`config.mk`:
```
export PLATFORM = ihp-sg13g2
export DESIGN_NAME = pipelined_cla_adder_flat
export DESIGN_NICKNAME = d
export VERILOG_FILES = /design/src/rtl/cla_pkg.sv /design/src/rtl/pipelined_cla_adder_if.sv /design/src/rtl/cla_block.sv /design/src/rtl/pipelined_cla_adder.sv /design/src/flat_wrapper.sv
export SDC_FILE = /design/constraint.sdc
export NUM_CORES = 1
export LEC_CHECK = 0
export BUFFER_PORTS_ARGS = -buffer_cell sg13g2_buf_2
export CORE_MARGIN = 20
export CORE_UTILIZATION = 45
export CTS_CLUSTER_DIAMETER = 120
export CTS_CLUSTER_SIZE = 6
export DETAILED_ROUTE_END_ITERATION = 8
export PLACE_DENSITY = 0.65
export SETUP_SLACK_MARGIN = 0.2
export SLEW_MARGIN = 10
export SYNTH_ARGS = -nofsm -noshare
export SYNTH_HDL_FRONTEND = slang
export SYNTH_SLANG_ARGS = --single-unit
```
`constraint.sdc`:
```
create_clock -name clk -period 1.25 [get_ports clk]
set_input_delay 0.25 -clock clk [delete_from_list [all_inputs] [get_ports clk]]
set_output_delay 0.25 -clock clk [all_outputs]
set_load 0.005 [all_outputs]
```
`src/rtl/cla_pkg.sv`:
```
// -----------------------------------------------------------------------------
// cla_pkg
// Shared types and default parameters for the pipelined carry-look-ahead
// adder/subtractor.
//   op_e        : operation select (OP_ADD = 0, OP_SUB = 1)
//   DEF_WIDTH   : default operand width
//   DEF_STAGES  : default pipeline depth (WIDTH must be a multiple of it)
// -----------------------------------------------------------------------------
package cla_pkg;

  typedef enum logic {
    OP_ADD = 1'b0,
    OP_SUB = 1'b1
  } op_e;

  localparam int DEF_WIDTH  = 16;
  localparam int DEF_STAGES = 4;

endpackage : cla_pkg

```
`src/rtl/pipelined_cla_adder_if.sv`:
```
// -----------------------------------------------------------------------------
// pipelined_cla_adder_if
// Valid/ready stream bundle for the pipelined adder.
//   Input side  : in_valid, in_ready, a, b, cin, op
//   Output side : out_valid, out_ready, sum, cout, overflow
//   master : the producer/consumer around the adder (drives operands, out_ready)
//   slave  : the adder itself
// -----------------------------------------------------------------------------
interface pipelined_cla_adder_if
  import cla_pkg::*;
#(
  parameter int WIDTH = DEF_WIDTH
) ();

  logic             in_valid;
  logic             in_ready;
  logic [WIDTH-1:0] a;
  logic [WIDTH-1:0] b;
  logic             cin;
  op_e              op;
  logic             out_valid;
  logic             out_ready;
  logic [WIDTH-1:0] sum;
  logic             cout;
  logic             overflow;

  modport master (
    output in_valid, a, b, cin, op, out_ready,
    input  in_ready, out_valid, sum, cout, overflow
  );

  modport slave (
    input  in_valid, a, b, cin, op, out_ready,
    output in_ready, out_valid, sum, cout, overflow
  );

endinterface : pipelined_cla_adder_if

```
`src/rtl/cla_block.sv`:
```
// -----------------------------------------------------------------------------
// cla_block
// Purely combinational CHUNK-bit carry-look-ahead adder.
//   i_a, i_b  : CHUNK-bit operands
//   i_ci      : carry into bit 0
//   o_s       : CHUNK-bit sum
//   o_co      : carry out of the MSB
//   o_co_msb  : carry into the MSB (used for signed overflow)
// -----------------------------------------------------------------------------
module cla_block #(
  parameter int CHUNK = 4
) (
  input  logic [CHUNK-1:0] i_a,
  input  logic [CHUNK-1:0] i_b,
  input  logic             i_ci,
  output logic [CHUNK-1:0] o_s,
  output logic             o_co,
  output logic             o_co_msb
);

  logic [CHUNK-1:0] w_g;
  logic [CHUNK-1:0] w_p;
  logic [CHUNK:0]   w_c;   // w_c[i] = carry into bit i

  assign w_g = i_a & i_b;
  assign w_p = i_a ^ i_b;

  // Each carry is built as a flat sum of products:
  //   c[i] = g[i-1] | p[i-1]g[i-2] | ... | p[i-1..0]ci
  // so no carry depends on another computed carry.
  always_comb begin
    logic w_run;
    logic w_acc;
    w_c    = '0;
    w_run  = 1'b1;
    w_acc  = 1'b0;
    w_c[0] = i_ci;
    for (int i = 1; i <= CHUNK; i++) begin
      w_run = 1'b1;
      w_acc = 1'b0;
      for (int j = i - 1; j >= 0; j--) begin
        w_acc = w_acc | (w_g[j] & w_run);
        w_run = w_run & w_p[j];
      end
      w_c[i] = w_acc | (i_ci & w_run);
    end
  end

  assign o_s      = w_p ^ w_c[CHUNK-1:0];
  assign o_co     = w_c[CHUNK];
  assign o_co_msb = w_c[CHUNK-1];

endmodule : cla_block

```
`src/rtl/pipelined_cla_adder.sv`:
```
// -----------------------------------------------------------------------------
// pipelined_cla_adder
// Pipelined carry-look-ahead adder/subtractor with a valid/ready stream.
// The operand is cut into STAGES chunks of CHUNK bits; stage i adds chunk i
// and hands its carry to stage i+1 through a register.
//   clk  : clock, all state on the rising edge
//   rst  : synchronous active-high reset (clears valid bits only)
//   bus  : slave side of pipelined_cla_adder_if
//          in_valid/in_ready/a/b/cin/op -> operand beat
//          out_valid/out_ready/sum/cout/overflow <- result beat
// WIDTH must be an exact multiple of STAGES.
// -----------------------------------------------------------------------------
module pipelined_cla_adder
  import cla_pkg::*;
#(
  parameter int WIDTH  = DEF_WIDTH,
  parameter int STAGES = DEF_STAGES
) (
  input  logic                clk,
  input  logic                rst,
  pipelined_cla_adder_if.slave bus
);

  localparam int CHUNK = WIDTH / STAGES;

  logic             w_adv;
  logic [WIDTH-1:0] w_b_eff;
  logic             w_cin_eff;

  // Subtraction is a + ~b + !cin, which yields a - b - cin and a carry-out
  // that reads as "no borrow".
  assign w_b_eff   = (bus.op == OP_SUB) ? ~bus.b   : bus.b;
  assign w_cin_eff = (bus.op == OP_SUB) ? ~bus.cin : bus.cin;

  genvar gi;
  generate
    for (gi = 0; gi < STAGES; gi++) begin : g_stage
      // Bits of a / effective b still waiting to be added after this stage.
      localparam int HI_W = WIDTH - (gi + 1) * CHUNK;

      logic [CHUNK-1:0]          w_a;
      logic [CHUNK-1:0]          w_b;
      logic [CHUNK-1:0]          w_s;
      logic                      w_ci;
      logic                      w_co;
      logic                      w_cmsb;
      logic                      w_vin;
      logic                      r_valid;
      logic                      r_carry;
      logic [(gi+1)*CHUNK-1:0]   r_sum;   // completed low chunks so far

      cla_block #(
        .CHUNK (CHUNK)
      ) u_cla (
        .i_a      (w_a),
        .i_b      (w_b),
        .i_ci     (w_ci),
        .o_s      (w_s),
        .o_co     (w_co),
        .o_co_msb (w_cmsb)
      );

      if (gi == 0) begin : g_src
        assign w_a   = bus.a[CHUNK-1:0];
        assign w_b   = w_b_eff[CHUNK-1:0];
        assign w_ci  = w_cin_eff;
        assign w_vin = bus.in_valid;

        always_ff @(posedge clk) begin
          if (w_adv) begin
            r_sum <= w_s;
          end
        end
      end else begin : g_src
        assign w_a   = g_stage[gi-1].g_hi.r_a_hi[CHUNK-1:0];
        assign w_b   = g_stage[gi-1].g_hi.r_b_hi[CHUNK-1:0];
        assign w_ci  = g_stage[gi-1].r_carry;
        assign w_vin = g_stage[gi-1].r_valid;

        always_ff @(posedge clk) begin
          if (w_adv) begin
            r_sum <= {w_s, g_stage[gi-1].r_sum};
          end
        end
      end

      // Valid bits are the only reset state; a stall freezes them too.
      always_ff @(posedge clk) begin
        if (rst) begin
          r_valid <= 1'b0;
        end else if (w_adv) begin
          r_valid <= w_vin;
        end
      end

      always_ff @(posedge clk) begin
        if (w_adv) begin
          r_carry <= w_co;
        end
      end

      if (HI_W > 0) begin : g_hi
        // Triangular delay line: the unused upper operand bits ride along
        // until their stage consumes the lowest chunk.
        logic [HI_W-1:0] w_a_up;
        logic [HI_W-1:0] w_b_up;
        logic [HI_W-1:0] r_a_hi;
        logic [HI_W-1:0] r_b_hi;
        logic            w_unused_cmsb;

        // Only the top chunk's MSB carry matters for overflow.
        assign w_unused_cmsb = w_cmsb;

        if (gi == 0) begin : g_up
          assign w_a_up = bus.a[WIDTH-1:CHUNK];
          assign w_b_up = w_b_eff[WIDTH-1:CHUNK];
        end else begin : g_up
          assign w_a_up = g_stage[gi-1].g_hi.r_a_hi[HI_W+CHUNK-1:CHUNK];
          assign w_b_up = g_stage[gi-1].g_hi.r_b_hi[HI_W+CHUNK-1:CHUNK];
        end

        always_ff @(posedge clk) begin
          if (w_adv) begin
            r_a_hi <= w_a_up;
            r_b_hi <= w_b_up;
          end
        end
      end else begin : g_last
        logic r_cmsb;

        always_ff @(posedge clk) begin
          if (w_adv) begin
            r_cmsb <= w_cmsb;
          end
        end
      end
    end
  endgenerate

  // The last stage registers are the output registers.
  assign bus.out_valid = g_stage[STAGES-1].r_valid;
  assign bus.sum       = g_stage[STAGES-1].r_sum;
  assign bus.cout      = g_stage[STAGES-1].r_carry;
  assign bus.overflow  = g_stage[STAGES-1].g_last.r_cmsb ^ g_stage[STAGES-1].r_carry;

  // Whole pipeline moves together; bubbles are kept rather than squeezed.
  assign w_adv        = !bus.out_valid || bus.out_ready;
  assign bus.in_ready = w_adv;

endmodule : pipelined_cla_adder

```
`src/flat_wrapper.sv`:
```
// flat-port wrapper written by rule: the top's interface ports become plain ports
module pipelined_cla_adder_flat import cla_pkg::*;
#(
  parameter int WIDTH  = DEF_WIDTH,
  parameter int STAGES = DEF_STAGES
)
  (clk, rst, bus_in_valid, bus_a, bus_b, bus_cin, bus_op, bus_out_ready, bus_in_ready, bus_out_valid, bus_sum, bus_cout, bus_overflow);
  pipelined_cla_adder_if #(.WIDTH(WIDTH)) bus_i ();
  input  logic clk;
  input  logic rst;
  input wire logic [$bits(bus_i.in_valid)-1:0] bus_in_valid;
  input wire logic [$bits(bus_i.a)-1:0] bus_a;
  input wire logic [$bits(bus_i.b)-1:0] bus_b;
  input wire logic [$bits(bus_i.cin)-1:0] bus_cin;
  input wire logic [$bits(bus_i.op)-1:0] bus_op;
  input wire logic [$bits(bus_i.out_ready)-1:0] bus_out_ready;
  output wire logic [$bits(bus_i.in_ready)-1:0] bus_in_ready;
  output wire logic [$bits(bus_i.out_valid)-1:0] bus_out_valid;
  output wire logic [$bits(bus_i.sum)-1:0] bus_sum;
  output wire logic [$bits(bus_i.cout)-1:0] bus_cout;
  output wire logic [$bits(bus_i.overflow)-1:0] bus_overflow;
  assign bus_i.in_valid = bus_in_valid;
  assign bus_i.a = bus_a;
  assign bus_i.b = bus_b;
  assign bus_i.cin = bus_cin;
  assign bus_i.op = bus_op;
  assign bus_i.out_ready = bus_out_ready;
  assign bus_in_ready = bus_i.in_ready;
  assign bus_out_valid = bus_i.out_valid;
  assign bus_sum = bus_i.sum;
  assign bus_cout = bus_i.cout;
  assign bus_overflow = bus_i.overflow;
  pipelined_cla_adder #(.WIDTH(WIDTH), .STAGES(STAGES)) u_core (.clk(clk), .rst(rst), .bus(bus_i));
endmodule
```
==> results of run 1 <==
Yosys cell counts:
cell / instances / area share
buf_2: 9 / 0.010
o21ai_1: 41 / 0.047
a21oi_1: 19 / 0.022
mux2_1: 57 / 0.13
xor2_1: 12 / 0.022
a21oi_2: 1 / 0.0018
a22oi_1: 1 / 0.0014
nand2_1: 39 / 0.036
nand2b_1: 6 / 0.0069
a21o_1: 1 / 0.0016
and2_1: 9 / 0.010
nand4_1: 1 / 0.0014
mux2_2: 1 / 0.0025
nor2b_1: 1 / 0.0011
xnor2_1: 31 / 0.057
buf_1: 8 / 0.0073
tiehi: 1 / 0.00092
dfrbpq_1: 97 / 0.60
or2_1: 4 / 0.0046
nor2_1: 15 / 0.014
inv_1: 6 / 0.0041
a221oi_1: 1 / 0.0018
and3_1: 4 / 0.0064
nor3_1: 7 / 0.0080
nand3_1: 1 / 0.0011
state kept, by name, indices dropped and copies added (netlist names), 3 cells and up:
| register | cells |
|---|---|
| u_core.bus.sum | 16 |
| u_core.g_stage.r_sum | 24 |
| u_core.g_stage.g_hi.r_a_hi | 24 |
| u_core.g_stage.r_carry | 3 |
| u_core.g_stage.r_valid | 3 |
| u_core.g_stage.g_hi.r_b_hi | 24 |
per-layer routing:
metal	up-vias	part of all wire	global-route usage
Metal5	-	0	0
Metal3	9	0.42	0.08595
Metal2	1226	0.57	0.1320
Metal1	1656	-	-
Metal4	0	0.0031	0
logic make-up (layout without fill, tap and decap cells):
logic type                count (synthesis)  in the layout  synth area share
DFF                                      97             97            0.6004
and+or+nand+nor                          87             87           0.08941
AOI/OAI and AO/OA                        64             64           0.07542
muxes                                    58             58            0.1332
xor gates and xnor gates                 43             43           0.07886
buffers and inverters                    23            138           0.02178
other                                     1             97         0.0009170
where the power goes:
group          total [W]  switching (W)  internal, W
Clock            0.00178       0.000783      0.00100
Sequential       0.00501       0.000204      0.00481
Combinational   0.000798       0.000326     0.000472
Total            0.00760        0.00131      0.00628
final timing paths:
path / startpoint / to / slack (ps) / depth (start not counted)
min reg2reg: u_core.g_stage[1].g_hi.r_b_hi[6] / u_core.g_stage[2].g_hi.r_b_hi[2] / 280 / 2
min: rst / u_core.bus.out_valid / 50 / 2
max: u_core.bus.out_valid / bus_in_ready / 190 / 4
max reg2reg: u_core.g_stage[1].r_carry / u_core.g_stage[2].r_carry / 200 / 6
critical path, cell delays in order, from the launching register on:
cell,delay [ps]
dfrbpq_1,180
nor2b_2,110
inv_2,40
buf_8,70
buf_8,70
what timing repair did:
action | 4_1_cts | 5_1_grt
hold buffers | 0 | 0
setup buffers | 5 | 9
resized for setup | 10 | 16
pin swaps | 3 | 16
endpoints found under the setup margin | 5 | 40
gates cloned | 0 | 0
layout make-up:
| cell class | count | area share |
|---|---|---|
| timing repair buffer | 100 | 0.09314 |
| inverter | 6 | 0.003477 |
| clock buffer | 17 | 0.03952 |
| clock inverter | 15 | 0.008234 |
| multi-input combinational | 252 | 0.3041 |
| tie | 97 | 0.07100 |
| sequential | 97 | 0.4805 |
metrics by stage:
step | std cells | hold slack, ps | setup WS, ps
floorplan | 469 | 262.1 | 294.3
global route | 584 | 16.08 | 82.71
CTS | 575 | 30.05 | 159.1
detailed placement | 538 | 272.0 | 125.9
finish | 584 | 50.47 | 185.8
global placement | 538 | 271.1 | 166.1
==> results.md, run 1 <==
* Status: finished with violations
* Failing checks: max-fanout violations
* Core area at 16960 µm²
* Dpl hpwl at between 8000 and 9000 µm
* Final instance area at 9916 µm²
* Max Slew Vio Count at 0
* Post-DRT Antenna Nets at 0
* Most frequent cells in the layout: 97 x tiehi, 90 x dfrbpq_1, 66 x buf_2
* Fillers at a little under 900
* Metal3 WL at 4790 µm
* Leak Pwr at 499.0 nW
* Max Root-Sink Buffers at 2
* PwrDens at 766.1 nW/µm²
* CP Data Arrival Time at 810 ps
* Final Hold Viols at 0
* Setup CP Type: reg -> out
* Number of global-route vias before repair at 3012
* Max-cap viol count at 0
* CP Launch Type: register
* Clock Sinks at 97
* CTS Buf Count at 17
* FF/Latch Area at 4765 µm²
* I/O Pins at 58
* Number of synthesized register bits at 97
* N_taps at 0
* CTS tree: built
* Final Critical Period at 1064 ps
* Multi-input logic area at 3016 µm²
* Max rail drop VDD at 8.916 mV
* Final Util at 0.5845
* Chip width at 172.6 µm
* Routed WL at 11330 µm
* Final setup viols at 0
* PortBufs at 57
* Pwr Total at 0.007596 W
* Wire length on Metal2 at 6502 µm
* Cell Area, Placed at 9233 µm²
* YS warnings at 1
* Rows at 34
* WL/cell at 19.40 µm
* Skew final at 3.763 ps
* Remaining routing DRC violations at 0
* Nets at 609
* Pre-antenna DRT Iters at 4
* Initial Utilization at 0.4665
* Slew HR at 0.9199
* H-tree depth at 4
* RSZ-0062 raised after global routing: true
* Vias at 2891
* WL Metal4 at 35 µm
* DR iter-0 viols at 62
* Layout area overhead at 25.29%
* Worst endpoint required time at 1000 ps
* Syn_area_per_cell at 21.22 µm²
* Synth Instances at approximately 370
* Worst Setup End Kind: output port
* Via/cell ratio at roughly 5.0
* CP max FO at 2
* Final worst path period share at 0.8514
* Routability cong. at ~0.49
* Largest net degree at the start of global routing at 17
* Initial antenna violation count at 0
* Sequential area share after synthesis at 0.6004
* Max-fanout violation count at 1
* CTS root buf: buf_4
* Netlist cell types at 25
* # diodes at 0
* Gr ovfl total at 0
* Max Clk Rate at 0.9397 GHz
* GRT Total Usage at 0.05322
* Worst Max-Slew Pin Slew at 200.8 ps
* Worst min path class: in -> reg
* CTS clock-pin slew for the worst setup and hold paths at roughly 40 ps
* Total Die Area at 29800 µm²
* Cell Area, Synth at roughly 7900 µm²
* Layout cell share with drive strength beyond 1 at 0.1815
* Die Ht at 172.6 µm
* Worst skew pair latency at 330 ps
* First-pass GRT wire length at 17790 µm
* TNS Setup at 0 ps
* Commonest non-fill, non-tap cell in the layout: tiehi
Power figures use the tool's default switching activity.
==> run 2, diff against run 1 <==
--- a/config.mk
+++ b/config.mk
@@ -5,6 +5,7 @@
 export SDC_FILE = /design/constraint.sdc
 export NUM_CORES = 1
 export LEC_CHECK = 0
+export ABC_AREA = 1
 export BUFFER_PORTS_ARGS = -buffer_cell sg13g2_buf_2
 export CORE_MARGIN = 20
 export CORE_UTILIZATION = 45
==> run 2 against run 1 <==
Net effect: the flow still finishes with violations (max-fanout violations); via count increased by 2.2%; area after synthesis shrank 0.66%; sequential power increased by 4%; clock skew fell by 1.1 ps; first-iteration DRC count up 21%; largest cell class unchanged; maximum frequency shrank 5.4%; cell count grew 7.9%; synthesized cell count is 11% higher; sequential cell count did not move; utilization increased by 0.15 points.
==> results.md, run 2 <==
* Vias at between 2000 and 3000
* Final instance area at 9941 µm²
* Routability cong. at roughly 0.5
* Layout cell share with drive strength beyond 1 at 0.1921
* Slew HR at 0.8841
* Post-Layout Cell Count at 630
* Dpl hpwl at ~9100 µm
* Cell Area, Synth at 7862 µm²
* Nets at ~660
* Final setup viols at 0
* Max rail drop VDD at 4.486 mV
* Rows at 34
* CP Data Arrival Time at 880 ps
* RSZ-0062 raised after global routing: true
* Logic pwr share at 0.122
* Max Slew Vio Count at 0
* CP max FO at 2
* Failing checks: max-fanout violations
* Clock Sinks at 97
* Syn_area_per_cell at around 19 µm²
* Hold WS at a little under 90 ps
* Initial Utilization at 0.4634
* Commonest non-fill, non-tap cell in the layout: tiehi
* Worst min path class: in -> reg
* Top-count cell post-synth: dfrbpq_1
* Max-cap viol count at 0
* Status: finished with violations
* Max Root-Sink Buffers at 2
* Remaining routing DRC violations at 0
* First-pass GRT wire length at 18770 µm
* Cell taking the most area after synthesis: dfrbpq_1
* Gr ovfl total at 0
* WL/cell at around 18 µm
* Die Ht at 172.2 µm
* Core area at ~17000 µm²
* Top post-synthesis cells by area: dfrbpq_1 60%, nand2_1 6.4%, mux2_1 6.2%, xnor2_1 4.6%, o21ai_1 4.5%
* Cell Area, Placed at 9206 µm²
* Netlist cell types at 22
* Worst skew pair latency at 340 ps
* Skew final at 2.689 ps
* CTS tree: built
* Sw Ratio at 0.1806
* Wire length on Metal2 at 6635 µm
* Number of synthesized register bits at 97
* Sequential area share after synthesis at 0.6044
* Total Die Area at 29640 µm²
* Pre-antenna DRT Iters at 4
* PortBufs at 57
* Worst endpoint required time at 1000 ps
* DR iter-0 viols at 75
* TNS Setup at 0 ps
* CTS clock-pin slew for the worst setup and hold paths at approximately 40 ps
* CP Launch Type: register
* Worst Setup End Kind: output port
* Final Hold Viols at 0
* Final worst path period share at 0.9001
* Post-synth top cells: 97 x dfrbpq_1, 69 x nand2_1, 39 x o21ai_1, 33 x a21oi_1, 31 x nor2_1
* Number of global-route vias before repair at ~3200
* YS warnings at 1
* I/O Pins at 58
* Routed WL at 11570 µm
* Biggest regs: u_core.g_stage.g_hi.r_a_hi (24), u_core.g_stage.g_hi.r_b_hi (24), u_core.g_stage.r_sum (24)
* Sw Pwr at 0.001431 W
* CTS Buf Count at 17
* Max Clk Rate at 0.8888 GHz
* Most frequent cells in the layout: 97 x tiehi, 93 x dfrbpq_1, 72 x buf_2
* Via/cell ratio at 4.689
* Initial antenna violation count at 0
* Worst Max-Slew Pin Slew at 290.6 ps
* Largest net degree at the start of global routing at 17
* Synth Instances at ~410
* Flop pwr share at 0.654
* Post-DRT Antenna Nets at 0
* WL Metal4 at ~150 µm
* Max-fanout violation count at 1
* Final Critical Period at 1125 ps
* Metal3 WL at ~4800 µm
* PwrDens at 797.2 nW/µm²
* Leak Pwr at 495.1 nW
* Clock share of power at 0.224
* N_taps at 0
* Dpl cells at 583
* GRT Total Usage at 0.05644
* Top FF cell, synth: dfrbpq_1
* CTS root buf: buf_4
* Yosys top cell area share at 0.6044
* Layout area overhead at 26.45%
* # diodes at 0
* Setup CP Type: reg -> out
* H-tree depth at 4
* Internal power at 0.006494 W
* Chip width at 172.2 µm
==> run 2: stage by stage <==
step | total power, W | util | worst slack (ps)
2_1_floorplan | 0.005749 | - | 184.2
3_3_place_gp | 0.006125 | 0.5427 | 62.17
3_5_place_dp | 0.006160 | 0.5427 | 3.961
4_1_cts | 0.007964 | 0.5770 | 100.5
5_1_grt | 0.008285 | 0.5860 | 65.66
6_report | 0.007925 | 0.5860 | 124.9
==> run 2: metal layers <==
| layer | track usage | share of wire |
|---|---|---|
| Metal4 | 0 | 0.013 |
| Metal2 | 0.1453 | 0.57 |
| Metal5 | 0 | 0 |
| Metal3 | 0.08702 | 0.41 |
==> run 2: cells by family after synthesis <==
family	share of synthesized area
DFF	0.6044
AOI/OAI and AO/OA	0.08816
buffers and inverters	0.04685
and+or+nand+nor	0.1179
muxes	0.06231
other	0.0009231
xor gates and xnor gates	0.07939
==> run 2: timing repair <==
| action | 4_1_cts | 5_1_grt |
|---|---|---|
| endpoints found under the setup margin | 5 | 69 |
| gates cloned | 0 | 0 |
| hold buffers | 0 | 1 |
| endpoints found under the hold margin | 0 | 1 |
| setup buffers | 8 | 6 |
| pin swaps | 3 | 6 |
| resized for setup | 9 | 29 |
==> run 2: area by class of cell <==
class | count | area, µm²
clock inverter | 15 | 81.65
timing repair buffer | 109 | 1065
tie | 97 | 704.0
fill | 918 | 7024
clock buffer | 17 | 391.9
sequential | 97 | 4759
multi-input combinational | 265 | 2763
inverter | 30 | 176.0
==> run 2: worst max-delay path, stage by stage (launching register included) <==
cell and delay [ps]:
dfrbpq_1 180, nor2b_2 110, buf_8 90, inv_8 20
buf_8 70, buf_8 70
==> run 2: final timing paths <==
kind,from,to,slack [ps],depth (start not counted)
worst min register to register,u_core.g_stage[0].g_hi.r_b_hi[4],u_core.g_stage[0].g_hi.r_b_hi[4],290,2
worst max-delay path,u_core.bus.out_valid,bus_in_ready,120,5
worst min-delay path,bus_a[10],u_core.g_stage[0].g_hi.r_a_hi[6],90,3
worst max register to register,u_core.bus.out_valid,u_core.g_stage[0].g_hi.r_a_hi[4],180,8
==> run 2: power groups by stage <==
stage	registers (W)	clock network, W	logic, W
after floorplan	0.00516	0	0.000587
after global placement	0.00522	0	0.000901
after detailed placement	0.00524	0	0.000920
after CTS	0.00520	0.00182	0.000942
after global routing	0.00525	0.00193	0.00111
final	0.00519	0.00177	0.000964
